### config.mk
export PLATFORM = asap7
export DESIGN_NAME = bip_debug_tx_flat
export DESIGN_NICKNAME = d
export VERILOG_FILES = /design/src/rtl/bip_debug_pkg.sv /design/src/rtl/bip_debug_tx_if.sv /design/src/rtl/bip_debug_tx_uart_tx_byte.sv /design/src/rtl/bip_debug_tx.sv /design/src/flat_wrapper.sv
export SDC_FILE = /design/constraint.sdc
export NUM_CORES = 1
export LEC_CHECK = 0
export BUFFER_PORTS_ARGS = -buffer_cell BUFx4_ASAP7_75t_R
export CELL_PAD_IN_SITES_DETAIL_PLACEMENT = 1
export CELL_PAD_IN_SITES_GLOBAL_PLACEMENT = 2
export CORE_ASPECT_RATIO = 0.5
export CORE_MARGIN = 2
export CORE_UTILIZATION = 47
export CORNER = TC
export CTS_BUF_LIST = BUFx8_ASAP7_75t_R
export CTS_CLUSTER_DIAMETER = 8
export CTS_CLUSTER_SIZE = 16
export DETAILED_ROUTE_END_ITERATION = 12
export GPL_TIMING_DRIVEN = 0
export PLACE_DENSITY_LB_ADDON = 0.1
export RECOVER_POWER = 50
export SLEW_MARGIN = 10
export SYNTH_ARGS = -nofsm -noshare
export SYNTH_HDL_FRONTEND = slang
export SYNTH_SLANG_ARGS = --single-unit
### constraint.sdc
# times in ps, capacitances in fF
create_clock -name clk -period 620 [get_ports clk]
set_clock_uncertainty 20 [all_clocks]
set_input_delay 62 -clock clk [delete_from_list [all_inputs] [get_ports clk]]
set_output_delay 62 -clock clk [all_outputs]
set_load 3 [all_outputs]
### src/rtl/bip_debug_pkg.sv
// Shared definitions for the BIP debug report transmitter.
// Latency: n/a (types, constants and a pure frame-byte selector).
// Backpressure: n/a.
package bip_debug_pkg;

    // Bit-phase encoding of the UART byte transmitter.
    typedef enum logic [1:0] {
        IDLE  = 2'd0,
        START = 2'd1,
        DATA  = 2'd2,
        STOP  = 2'd3
    } tx_state_t;

    localparam logic [7:0] SYNC_BYTE    = 8'hA5;
    localparam int         FRAME_BYTES  = 7;
    localparam int         BAUD_DIV_DEF = 5208;   // 50 MHz / 9600 baud

    // Report frame layout, MSB byte first for every field:
    // sync, pc[15:8], pc[7:0], acc[15:8], acc[7:0], cnt[15:8], cnt[7:0].
    // Fields arrive already zero-extended to 16 bits.
    function automatic logic [7:0] frame_byte(input logic [2:0]  idx,
                                              input logic [15:0] pc16,
                                              input logic [15:0] acc16,
                                              input logic [15:0] cnt16);
        logic [7:0] b;
        b = SYNC_BYTE;
        case (idx)
            3'd0:    b = SYNC_BYTE;
            3'd1:    b = pc16[15:8];
            3'd2:    b = pc16[7:0];
            3'd3:    b = acc16[15:8];
            3'd4:    b = acc16[7:0];
            3'd5:    b = cnt16[15:8];
            default: b = cnt16[7:0];
        endcase
        return b;
    endfunction

endpackage

### src/rtl/bip_debug_tx_if.sv
// CPU-state tap and UART report outputs of the debug transmitter.
// Latency: n/a (signal bundle only).
// Backpressure: none; the report path never stalls the CPU.
// Signals: halt/pc/acc come from the CPU side, tx/busy/frame_done go out.
interface bip_debug_tx_if #(
    parameter int PC_W   = 11,
    parameter int DATA_W = 16
);
    logic              halt;
    logic [PC_W-1:0]   pc;
    logic [DATA_W-1:0] acc;
    logic              tx;
    logic              busy;
    logic              frame_done;

    modport master (output halt, pc, acc, input  tx, busy, frame_done);
    modport slave  (input  halt, pc, acc, output tx, busy, frame_done);
endinterface

### src/rtl/bip_debug_tx_uart_tx_byte.sv
// UART 8N1 byte serializer: start bit, 8 data bits LSB first, stop bit.
// Latency: tx drops on the edge that samples start; each bit lasts BAUD_DIV cycles.
// Backpressure: start is honoured only when idle or in the last stop-bit cycle.
// Ports: clk, rst (async active-low), start, data[7:0] in; tx, done out.
// done is high during the final cycle of the stop bit, so a start presented
// in that same cycle chains the next byte with no idle gap on the line.
module uart_tx_byte
    import bip_debug_pkg::*;
#(
    parameter int BAUD_DIV = BAUD_DIV_DEF
) (
    input  logic       clk,
    input  logic       rst,
    input  logic       start,
    input  logic [7:0] data,
    output logic       tx,
    output logic       done
);
    localparam int CW = (BAUD_DIV > 2) ? $clog2(BAUD_DIV) : 1;

    tx_state_t     r_state;
    logic [CW-1:0] r_baud;
    logic [2:0]    r_bit;
    logic [7:0]    r_shift;
    logic          r_tx;
    logic          w_bit_end;

    assign w_bit_end = (r_baud == CW'(BAUD_DIV - 1));
    assign done      = (r_state == STOP) && w_bit_end;
    assign tx        = r_tx;

    always_ff @(posedge clk or negedge rst) begin
        if (!rst) begin
            r_state <= IDLE;
            r_baud  <= '0;
            r_bit   <= '0;
            r_shift <= '0;
            r_tx    <= 1'b1;
        end else begin
            case (r_state)
                IDLE: begin
                    if (start) begin
                        r_state <= START;
                        r_shift <= data;
                        r_baud  <= '0;
                        r_tx    <= 1'b0;
                    end
                end
                START: begin
                    if (w_bit_end) begin
                        r_state <= DATA;
                        r_baud  <= '0;
                        r_bit   <= '0;
                        r_tx    <= r_shift[0];
                    end else begin
                        r_baud <= r_baud + CW'(1);
                    end
                end
                DATA: begin
                    if (w_bit_end) begin
                        r_baud <= '0;
                        if (r_bit == 3'd7) begin
                            r_state <= STOP;
                            r_tx    <= 1'b1;
                        end else begin
                            r_bit   <= r_bit + 3'd1;
                            r_shift <= r_shift >> 1;
                            r_tx    <= r_shift[1];
                        end
                    end else begin
                        r_baud <= r_baud + CW'(1);
                    end
                end
                STOP: begin
                    if (w_bit_end) begin
                        r_baud <= '0;
                        if (start) begin
                            r_state <= START;
                            r_shift <= data;
                            r_tx    <= 1'b0;
                        end else begin
                            r_state <= IDLE;
                        end
                    end else begin
                        r_baud <= r_baud + CW'(1);
                    end
                end
                default: begin
                    r_state <= IDLE;
                    r_tx    <= 1'b1;
                end
            endcase
        end
    end

endmodule

### src/rtl/bip_debug_tx.sv
// Snapshots pc/acc/run-cycle count on a CPU halt rise and sends a 7-byte UART report.
// Latency: rise seen at edge N, start bit at edge N+1, busy falls at N+1+70*BAUD_DIV.
// Backpressure: none; halt rises while a report is in flight are dropped, not queued.
// Ports: clk, rst (async active-low); dbg_if.slave carries halt/pc/acc in and
// tx/busy/frame_done out. frame_done is high for the one cycle after busy falls.
module bip_debug_tx
    import bip_debug_pkg::*;
#(
    parameter int BAUD_DIV = BAUD_DIV_DEF,
    parameter int PC_W     = 11,
    parameter int DATA_W   = 16,
    parameter int CNT_W    = 16
) (
    input  logic           clk,
    input  logic           rst,
    bip_debug_tx_if.slave  dbg_if
);
    logic              r_halt_q;
    logic [CNT_W-1:0]  r_cnt;
    logic [15:0]       r_snap_pc;
    logic [15:0]       r_snap_acc;
    logic [15:0]       r_snap_cnt;
    logic              r_busy;
    logic              r_kick;
    logic              r_frame_done;
    logic [2:0]        r_byte_idx;

    logic [PC_W-1:0]   w_pc;
    logic [DATA_W-1:0] w_acc;
    logic              w_rise;
    logic              w_accept;
    logic              w_byte_done;
    logic              w_last;
    logic              w_next;
    logic              w_start;
    logic [2:0]        w_sel;
    logic [7:0]        w_byte;
    logic              w_tx;

    assign w_pc     = dbg_if.pc;
    assign w_acc    = dbg_if.acc;
    assign w_rise   = dbg_if.halt & ~r_halt_q;
    assign w_accept = w_rise & ~r_busy;
    assign w_last   = (r_byte_idx == 3'(FRAME_BYTES - 1));

    // The first byte is kicked one cycle after capture; later bytes are
    // presented combinationally in the last stop-bit cycle of the previous
    // byte so the serializer chains them back to back.
    assign w_next  = w_byte_done & r_busy & ~w_last;
    assign w_start = r_kick | w_next;
    assign w_sel   = w_next ? (r_byte_idx + 3'd1) : r_byte_idx;
    assign w_byte  = frame_byte(w_sel, r_snap_pc, r_snap_acc, r_snap_cnt);

    always_ff @(posedge clk or negedge rst) begin
        if (!rst) begin
            // Edge register starts high so a halt already asserted at reset
            // release is not mistaken for a fresh halt.
            r_halt_q     <= 1'b1;
            r_cnt        <= '0;
            r_snap_pc    <= '0;
            r_snap_acc   <= '0;
            r_snap_cnt   <= '0;
            r_busy       <= 1'b0;
            r_kick       <= 1'b0;
            r_frame_done <= 1'b0;
            r_byte_idx   <= '0;
        end else begin
            r_halt_q     <= dbg_if.halt;
            r_kick       <= w_accept;
            r_frame_done <= 1'b0;

            // Run-cycle counter saturates instead of wrapping.
            if (!dbg_if.halt && (r_cnt != '1)) begin
                r_cnt <= r_cnt + CNT_W'(1);
            end

            if (w_accept) begin
                r_snap_pc  <= 16'(w_pc);
                r_snap_acc <= 16'(w_acc);
                r_snap_cnt <= 16'(r_cnt);
                r_busy     <= 1'b1;
                r_byte_idx <= '0;
            end else if (w_byte_done && r_busy) begin
                if (w_last) begin
                    r_busy       <= 1'b0;
                    r_frame_done <= 1'b1;
                end else begin
                    r_byte_idx <= r_byte_idx + 3'd1;
                end
            end
        end
    end

    uart_tx_byte #(
        .BAUD_DIV (BAUD_DIV)
    ) u_uart (
        .clk   (clk),
        .rst   (rst),
        .start (w_start),
        .data  (w_byte),
        .tx    (w_tx),
        .done  (w_byte_done)
    );

    assign dbg_if.tx         = w_tx;
    assign dbg_if.busy       = r_busy;
    assign dbg_if.frame_done = r_frame_done;

endmodule
### src/flat_wrapper.sv
// flat-port wrapper written by rule: the top's interface ports become plain ports
module bip_debug_tx_flat import bip_debug_pkg::*;
#(
    parameter int BAUD_DIV = BAUD_DIV_DEF,
    parameter int PC_W     = 11,
    parameter int DATA_W   = 16,
    parameter int CNT_W    = 16
)
  (clk, rst, dbg_if_halt, dbg_if_pc, dbg_if_acc, dbg_if_tx, dbg_if_busy, dbg_if_frame_done);
  bip_debug_tx_if #(.PC_W(PC_W), .DATA_W(DATA_W)) dbg_if_i ();
  input  logic clk;
  input  logic rst;
  input wire logic [$bits(dbg_if_i.halt)-1:0] dbg_if_halt;
  input wire logic [$bits(dbg_if_i.pc)-1:0] dbg_if_pc;
  input wire logic [$bits(dbg_if_i.acc)-1:0] dbg_if_acc;
  output wire logic [$bits(dbg_if_i.tx)-1:0] dbg_if_tx;
  output wire logic [$bits(dbg_if_i.busy)-1:0] dbg_if_busy;
  output wire logic [$bits(dbg_if_i.frame_done)-1:0] dbg_if_frame_done;
  assign dbg_if_i.halt = dbg_if_halt;
  assign dbg_if_i.pc = dbg_if_pc;
  assign dbg_if_i.acc = dbg_if_acc;
  assign dbg_if_tx = dbg_if_i.tx;
  assign dbg_if_busy = dbg_if_i.busy;
  assign dbg_if_frame_done = dbg_if_i.frame_done;
  bip_debug_tx #(.BAUD_DIV(BAUD_DIV), .PC_W(PC_W), .DATA_W(DATA_W), .CNT_W(CNT_W)) u_core (.clk(clk), .rst(rst), .dbg_if(dbg_if_i));
endmodule
==> results of run 1 <==
## cell type report
cell class | instances | area [µm²] | share of cell area (%)
Multi-Input combinational cell | 347 | 36.0 | 41.8
Sequential cell | 93 | 35.3 | 40.9
Tie cell | 93 | 4.07 | 4.71
Timing Repair Buffer | 33 | 3.31 | 3.84
Tap cell | 64 | 1.87 | 2.16
Buffer | 23 | 1.71 | 1.98
Clock buffer | 9 | 1.57 | 1.82
Inverter | 29 | 1.27 | 1.47
Clock inverter | 7 | 1.21 | 1.40
## worst min path at each step
stage,start,to,slack [ps],cells past startpoint
2_1_floorplan,rst,u_core.r_halt_q$_DFF_PN1_,15,0
3_3_place_gp,u_core.u_uart.r_baud[12]$_DFFE_PN0P_,u_core.u_uart.r_baud[12]$_DFFE_PN0P_,36,1
3_5_place_dp,u_core.u_uart.r_baud[12]$_DFFE_PN0P_,u_core.u_uart.r_baud[12]$_DFFE_PN0P_,37,1
4_1_cts,dbg_if_halt,u_core.r_halt_q$_DFF_PN1_,8,2
5_1_grt,dbg_if_acc[4],u_core.r_snap_acc[4]$_DFFE_PN0P_,7,2
6_report,dbg_if_halt,u_core.r_halt_q$_DFF_PN1_,8,2
## worst reg2reg max path, stage by stage (launching register included)
cell and delay [ps]:
DFFASRHQNx1 85, OR3x1 43, OR5x1 55, OR4x2 63, AND2x4 30, OR3x2 44
OA221x2 45, AOI21x1 13
## stage by stage
stage	power, mW	utilization (%)	std cells	hold WS [ps]
after floorplan	0.182	-	585	15.3
after global placement	0.195	54.5	681	36.0
after detailed placement	0.195	54.5	681	36.7
after CTS	0.325	56.4	698	8.10
after global routing	0.333	56.4	698	7.45
final	0.325	56.4	698	8.43
## Yosys cell counts, types with 4 or more instances
| cell | number | area share [%] |
|---|---|---|
| OR5x1 | 4 | 0.63 |
| AND5x1 | 4 | 0.63 |
| NOR2x1 | 32 | 3.8 |
| AND3x1 | 11 | 1.3 |
| OA21x2 | 17 | 2.3 |
| INVx1 | 29 | 1.7 |
| BUFx2 | 21 | 2.1 |
| OR3x1 | 34 | 4.0 |
| AO22x1 | 7 | 1.2 |
| DFFASRHQNx1 | 93 | 47 |
| OAI21x1 | 17 | 2.7 |
| NAND2x1 | 16 | 1.9 |
| AND4x1 | 6 | 0.82 |
| OR4x1 | 13 | 1.8 |
| AO21x1 | 58 | 6.8 |
| OA33x2 | 6 | 1.2 |
| AND2x2 | 38 | 4.5 |
| OR2x2 | 12 | 1.4 |
| AOI21x1 | 22 | 3.5 |
| XOR2x2 | 9 | 1.9 |
| OA211x2 | 13 | 2.0 |
## metal layers
| metal | track usage [%] | vias to the layer above | wire, µm |
|---|---|---|---|
| M3 | 14.6 | 312 | 828 |
| M2 | 16.6 | 3050 | 657 |
| M5 | 1.77 | 0 | 47 |
| M1 | - | 1950 | - |
| M6 | 0 | 0 | 0 |
| M4 | 2.14 | 40 | 144 |
| M7 | 0 | - | 0 |
## cells by family after synthesis
| kind of cell | after synthesis | share of synthesized area, % |
|---|---|---|
| simple gates | 178 | 22.4 |
| compound gates | 157 | 23.5 |
| flops | 93 | 47.4 |
| buf+inv | 52 | 4.00 |
| xor+xnor | 12 | 2.59 |
| other cells | 1 | 0.0589 |
## sequential cells by signal, summed over array words and instances (netlist names)
signal and cells:
u_core.r_cnt 16, u_core.r_snap_acc 16, u_core.r_snap_cnt 16, u_core.u_uart.r_baud 13, u_core.r_snap_pc 11, u_core.u_uart.r_shift 8, u_core.r_byte_idx 3, u_core.u_uart.r_bit 3
u_core.u_uart.r_state 2, u_core.dbg_if.busy 1, u_core.dbg_if.frame_done 1, u_core.r_halt_q 1, u_core.r_kick 1, u_core.u_uart.tx 1
## report_power, final
| group | leakage, nW | total (mW) | internal [mW] | switching, mW |
|---|---|---|---|---|
| clock network | 3.17 | 0.133 | 0.0576 | 0.0750 |
| logic | 46.9 | 0.0379 | 0.0180 | 0.0198 |
| registers | 17.0 | 0.154 | 0.146 | 0.00817 |
## what timing repair did
action	CTS	global route
gates resized for setup	0	0
hold buffers	1	0
hold endpoints to repair	1	0
setup buffers	0	0
==> run summary, run 1 <==
Clk slew on worst S/H paths: 24 ps
H-tree depth: 3
Netlist Area Pre-Place: 74.3 µm²
Status: finished, violations left
Cell depth of the worst setup path: 7
Crit end category: flop
Die footprint: 281 µm²
Most frequent cells in the layout: 93 x DFFASRHQNx1, 93 x TIEHIx1, 58 x AO21x1
CP Launch Point: u_core.u_uart.r_baud[0]$_DFFE_PN0P_
Mean Syn Cell Area: 0.151 µm²
Synth warnings: 1
I/O pins: 33
Final number of setup-violating endpoints: 0
CTS tree: built
GP Congestion: 0.564
Final period utilization: 67.2%
Placed inst area: 83.5 µm²
Initial DRC count: 137
Clk buf depth: 2
Share of cells above drive strength 1: 28.7%
Max Clock Freq: 2.40 GHz
GR Overflow Total: 0
Worst EP required: 638 ps
Worst skew pair latency: 58 ps
Buf/Inv on CP: 0
Pre-CTS setup slack: 210 ps
Worst-margin pin slew: 484 ps
Router iterations before antenna repair: 4
Critical path destination: u_core.u_uart.r_shift[1]$_DFFE_PN0P_
Final WL: 1.68 mm
Register area share after synthesis: 47.4%
Final ANT Viol Nets: 0
Pin count of the biggest net entering global routing: 94
Syn-to-layout area delta: 16.1%
Total clock sinks: 93
First-pass GRT wire length: 2.60 mm
Critical R2R Capture: u_core.u_uart.r_shift[1]$_DFFE_PN0P_
Total negative slack: 0 ps
Reg2reg setup slack: 203 ps
Fillers: 1092
Worst vdd ir: 1.31 mV
Vias in the first global route: 4955
Pwr Density: 3760 nW/µm²
CTS buffer count: 9
Initial Util: 48.6%
Reg2Reg Depth: 7
Number of synthesized register bits: 93
Setup WS post-layout: 203 ps
Final Max Tran Viols: 94
Headroom to the max-slew limit: -51.3%
Failing checks: max-slew violations
Worst path top cell family by delay: simple AND/OR/NAND/NOR gates
Critical Path Max Stage Delay: 85 ps
Gr usage total: 7.23%
Wirelength per Cell: 2.41 µm
Vert. Die Dim: 12.9 µm
CP Data Arrival Time: 435 ps
Startpoint types: flop
Number of antenna diodes: 0
FF-to-FF Start: u_core.u_uart.r_baud[0]$_DFFE_PN0P_
Rows: 32
Crit-path max FO: 7
Die width: 21.8 µm
Post-DP HPWL: 1.25 mm
Mapped Cells: 493
Final net count: 659
Max-cap viol count: 0
Crit-path slowest cell: DFFASRHQNx1
Clock tree root driver cell: BUFx8
Leak Pwr: 67.1 nW
Synth async-reset ratio: 100%
Netlist cell types: 40
Core area: 153 µm²
Min Tclk post-route: 417 ps
Routed vias: 5352
RSZ-0062 raised after global routing: no
DRC: 0
Final instance area: 86.3 µm²
Cell Chain, Critical Path: OR3x1 -> OR5x1 -> OR4x2 -> AND2x4 -> OR3x2 -> OA221x2 -> AOI21x1
Setup Crit Path Kind: flop to flop
Hold Path Class: input pin to flop
Dominant synthesized flop cell: DFFASRHQNx1
Fin. Hold Viols: 0
IO Port Bufs: 32
Vias per inst: 7.67
No activity file was read; power rests on OpenSTA's default activity.
==> run 2, diff against run 1 <==
--- a/config.mk
+++ b/config.mk
@@ -10,7 +10,7 @@
 export CELL_PAD_IN_SITES_GLOBAL_PLACEMENT = 2
 export CORE_ASPECT_RATIO = 0.5
 export CORE_MARGIN = 2
-export CORE_UTILIZATION = 47
+export CORE_UTILIZATION = 44
 export CORNER = TC
 export CTS_BUF_LIST = BUFx8_ASAP7_75t_R
 export CTS_CLUSTER_DIAMETER = 8
==> constraint.sdc (replaced) <==
# times in ps, capacitances in fF
create_clock -name clk -period 392 [get_ports clk]
set_clock_uncertainty 20 [all_clocks]
set_input_delay 39.2 -clock clk [delete_from_list [all_inputs] [get_ports clk]]
set_output_delay 39.2 -clock clk [all_outputs]
set_load 3 [all_outputs]
==> run 2 against run 1 <==
Against the previous run:
- the flow finishes with violations (max-slew violations, negative setup slack)
- wire length up 0.24%
- cell area up 2.6%
- non-clock buffer count up 30
- core utilization down 2.1 points
- clock power up 52%
- register-to-register slack worse by 210 ps
- highest routed layer unchanged
- clock-buffer cell count up 1
==> run summary, run 2 (synthesis results as in run 1) <==
Status: finished, violations left
Failing checks: max-slew violations, negative setup slack
Number of antenna diodes: 0 (unchanged)
Final net count: 689 (+4.6%)
Clk buf depth: 2 (unchanged)
Min Tclk post-route: 395 ps (-21.4 ps)
Router iterations before antenna repair: 4 (unchanged)
Clock tree root driver cell: BUFx8
Most frequent cells in the layout: 93 x DFFASRHQNx1, 93 x TIEHIx1, 57 x AO21x1
Vias per inst: 7.46 (-2.7%)
Vert. Die Dim: 13.2 µm (+2.3%)
Hold Crit Depth: 3 (+1)
Non-Filler Instances: 730 (+4.6%)
Max-cap viol count: 0 (unchanged)
Worst vdd ir: 2.66 mV (+100%)
Wl on M2: 687 µm (+4.6%)
M4 Use GR: 1.99% (-0.15 points)
Reg2reg setup slack: -3 ps (-207 ps)
Startpoint types: flop
H-tree depth: 3 (unchanged)
Setup WS post-layout: -3.33 ps (-207 ps)
Syn-to-layout area delta: 19.1%
Global route hottest layer: M2
Internal power: 0.359 mW (+62%)
Die footprint: 295 µm² (+5.1%)
CTS tree: built
Buf/Inv on CP: 0 (unchanged)
Crit-path slowest cell: DFFASRHQNx1
Worst EP required: 412 ps (-227 ps)
Vias in the first global route: 4981 (+0.52%)
Leak Pwr: 69.5 nW (+3.5%)
Reg2Reg Depth: 7 (unchanged)
Gr usage total: 6.93% (-0.30 points)
Seq pwr share: 47.7% (+0.2 points)
WHS: 5.03 ps (-3.40 ps)
Final instance area: 88.5 µm² (+2.6%)
Biggest regs: u_core.r_cnt x16, u_core.r_snap_acc x16, u_core.r_snap_cnt x16
M3 GRT Util: 13.7% (-0.90 points)
Initial Util: 45.6% (-3.0 points)
Clk slew on worst S/H paths: 21 ps (-3 ps)
IO Port Bufs: 32 (unchanged)
DRC: 0 (unchanged)
Core area: 163 µm² (+6.6%)
Worst path top cell family by delay: simple AND/OR/NAND/NOR gates
Critical R2R Capture: u_core.u_uart.r_shift[1]$_DFFE_PN0P_
Final WL: 1.68 mm (+0.24%)
Hold Path Class: input pin to flop
First-pass GRT wire length: 2.64 mm (+1.7%)
Crit-path max FO: 6 (-1)
Routed vias: 5447 (+1.8%)
P_sw: 0.152 mW (+48%)
Final number of setup-violating endpoints: 1 (+1)
Clk network pwr share: 39.5% (-1.4 points)
Fin. Hold Viols: 0 (unchanged)
WL M4: 121 µm (-16%)
Crit end category: flop
Net Sw Frac: 29.8% (-1.9 points)
Final Max Tran Viols: 94 (unchanged)
M2 usage: 16.3% (-0.28 points)
Critical Path Max Stage Delay: 81 ps (-4 ps)
Setup Crit Path Kind: flop to flop
Share of cells above drive strength 1: 32.2% (+3.5 points)
Final ANT Viol Nets: 0 (unchanged)
Rows: 33 (+3.1%)
I/O pins: 33 (unchanged)
Wirelength per Cell: 2.31 µm (-4.2%)
GP Congestion: 0.554 (-1.7%)
Total clock sinks: 93 (unchanged)
Max Clock Freq: 2.53 GHz (+5.4%)
Initial DRC count: 148 (+8.0%)
CTS buffer count: 9 (unchanged)
Pin count of the biggest net entering global routing: 94 (unchanged)
RSZ-0062 raised after global routing: yes
Worst-margin pin slew: 499 ps (+14.3 ps)
Post-DP HPWL: 1.25 mm (-0.14%)
Worst skew pair latency: 57 ps (-2 ps)
Headroom to the max-slew limit: -55.8% (-4.5 points)
Crit path top cell by count: OR5x1
Die width: 22.4 µm (+2.7%)
GR Overflow Total: 0 (unchanged)
Placed inst area: 83.5 µm² (about the same)
M3 wire len: 823 µm (-0.60%)
Endpoint, Worst Hold: u_core.r_snap_acc[8]$_DFFE_PN0P_
FF-to-FF Start: u_core.u_uart.r_baud[1]$_DFFE_PN0P_
Hold wc startpoint: dbg_if_acc[8]
Final period utilization: 101% (+34 points)
Cell Chain, Critical Path: OR3x1 -> OR5x1 -> OR5x1 -> OA33x2 -> OA211x2 -> OA221x2 -> AOI21x1
Fillers: 1154 (+5.7%)
Pwr Density: 5780 nW/µm² (+54%)
CP Data Arrival Time: 415 ps (-20 ps)
Dpl cells: 683 (+0.29%)
Gate power share: 12.8% (+1.1 points)
[run 2: power by group through the flow]
| stage | Sequential [mW] | Clock [mW] | Combinational, mW |
|---|---|---|---|
| floorplan | 0.247 | 0 | 0.0417 |
| global placement | 0.249 | 0 | 0.0587 |
| detailed placement | 0.249 | 0 | 0.0594 |
| CTS | 0.243 | 0.205 | 0.0652 |
| global route | 0.244 | 0.214 | 0.0691 |
| finish | 0.244 | 0.202 | 0.0654 |
[run 2: worst max path at each step]
stage / start / to / slack (ps) / cells past startpoint
after global routing: u_core.u_uart.r_baud[1]$_DFFE_PN0P_ / u_core.u_uart.r_shift[1]$_DFFE_PN0P_ / -11 / 7
final: u_core.u_uart.r_baud[1]$_DFFE_PN0P_ / u_core.u_uart.r_shift[1]$_DFFE_PN0P_ / -3 / 7
after CTS: u_core.u_uart.r_baud[1]$_DFFE_PN0P_ / u_core.u_uart.r_shift[1]$_DFFE_PN0P_ / -2 / 7
after global placement: u_core.u_uart.r_baud[0]$_DFFE_PN0P_ / u_core.u_uart.r_shift[1]$_DFFE_PN0P_ / -17 / 7
after floorplan: u_core.u_uart.r_baud[0]$_DFFE_PN0P_ / u_core.u_uart.r_shift[1]$_DFFE_PN0P_ / 11 / 7
after detailed placement: u_core.u_uart.r_baud[0]$_DFFE_PN0P_ / u_core.u_uart.r_shift[1]$_DFFE_PN0P_ / -15 / 7
[run 2: per-layer routing]
layer  vias up  share of wire, %
M1        2010                 -
M2        3119                41
M3         274                49
M4          44               7.2
M5           0               3.0
M6           0                 0
M7           -                 0
[run 2: metrics by stage]
step,power (mW),util [%],TNS [ps],setup slack (ps)
finish,0.511,54.3,-3.33,-3.33
global route,0.528,54.3,-13.1,-11.4
CTS,0.514,54.2,-2.09,-2.09
detailed placement,0.309,51.2,-87.1,-15.4
global placement,0.308,51.2,-97.0,-16.9
floorplan,0.288,-,0,11.3
[run 2: cell type report]
cell class | count | area, µm² | share of cell area [%]
inverters | 29 | 1.27 | 1.43
tie cells | 93 | 4.07 | 4.60
multi-input cells | 347 | 36.2 | 40.9
repair buffers | 63 | 5.54 | 6.26
clock inverters | 6 | 0.773 | 0.873
well taps | 66 | 1.92 | 2.17
clock buffers | 10 | 1.75 | 1.98
flip-flops and latches | 93 | 35.3 | 39.8
plain buffers | 23 | 1.71 | 1.93
[run 2: worst register-to-register path, stage delays in order, from the launching register on]
cell and delay, ps:
DFFASRHQNx1 81, OR3x1 43, OR5x1 45, OR5x1 69, OA33x2 44, OA211x2 37, OA221x2 28, AOI21x1 12
[run 2: what timing repair did]
action,in CTS,in global routing
setup buffers,3,0
resized for setup,2,0
pin swaps,5,1
setup endpoints to repair,8,7
endpoints found under the hold margin,27,4
hold buffers,27,1
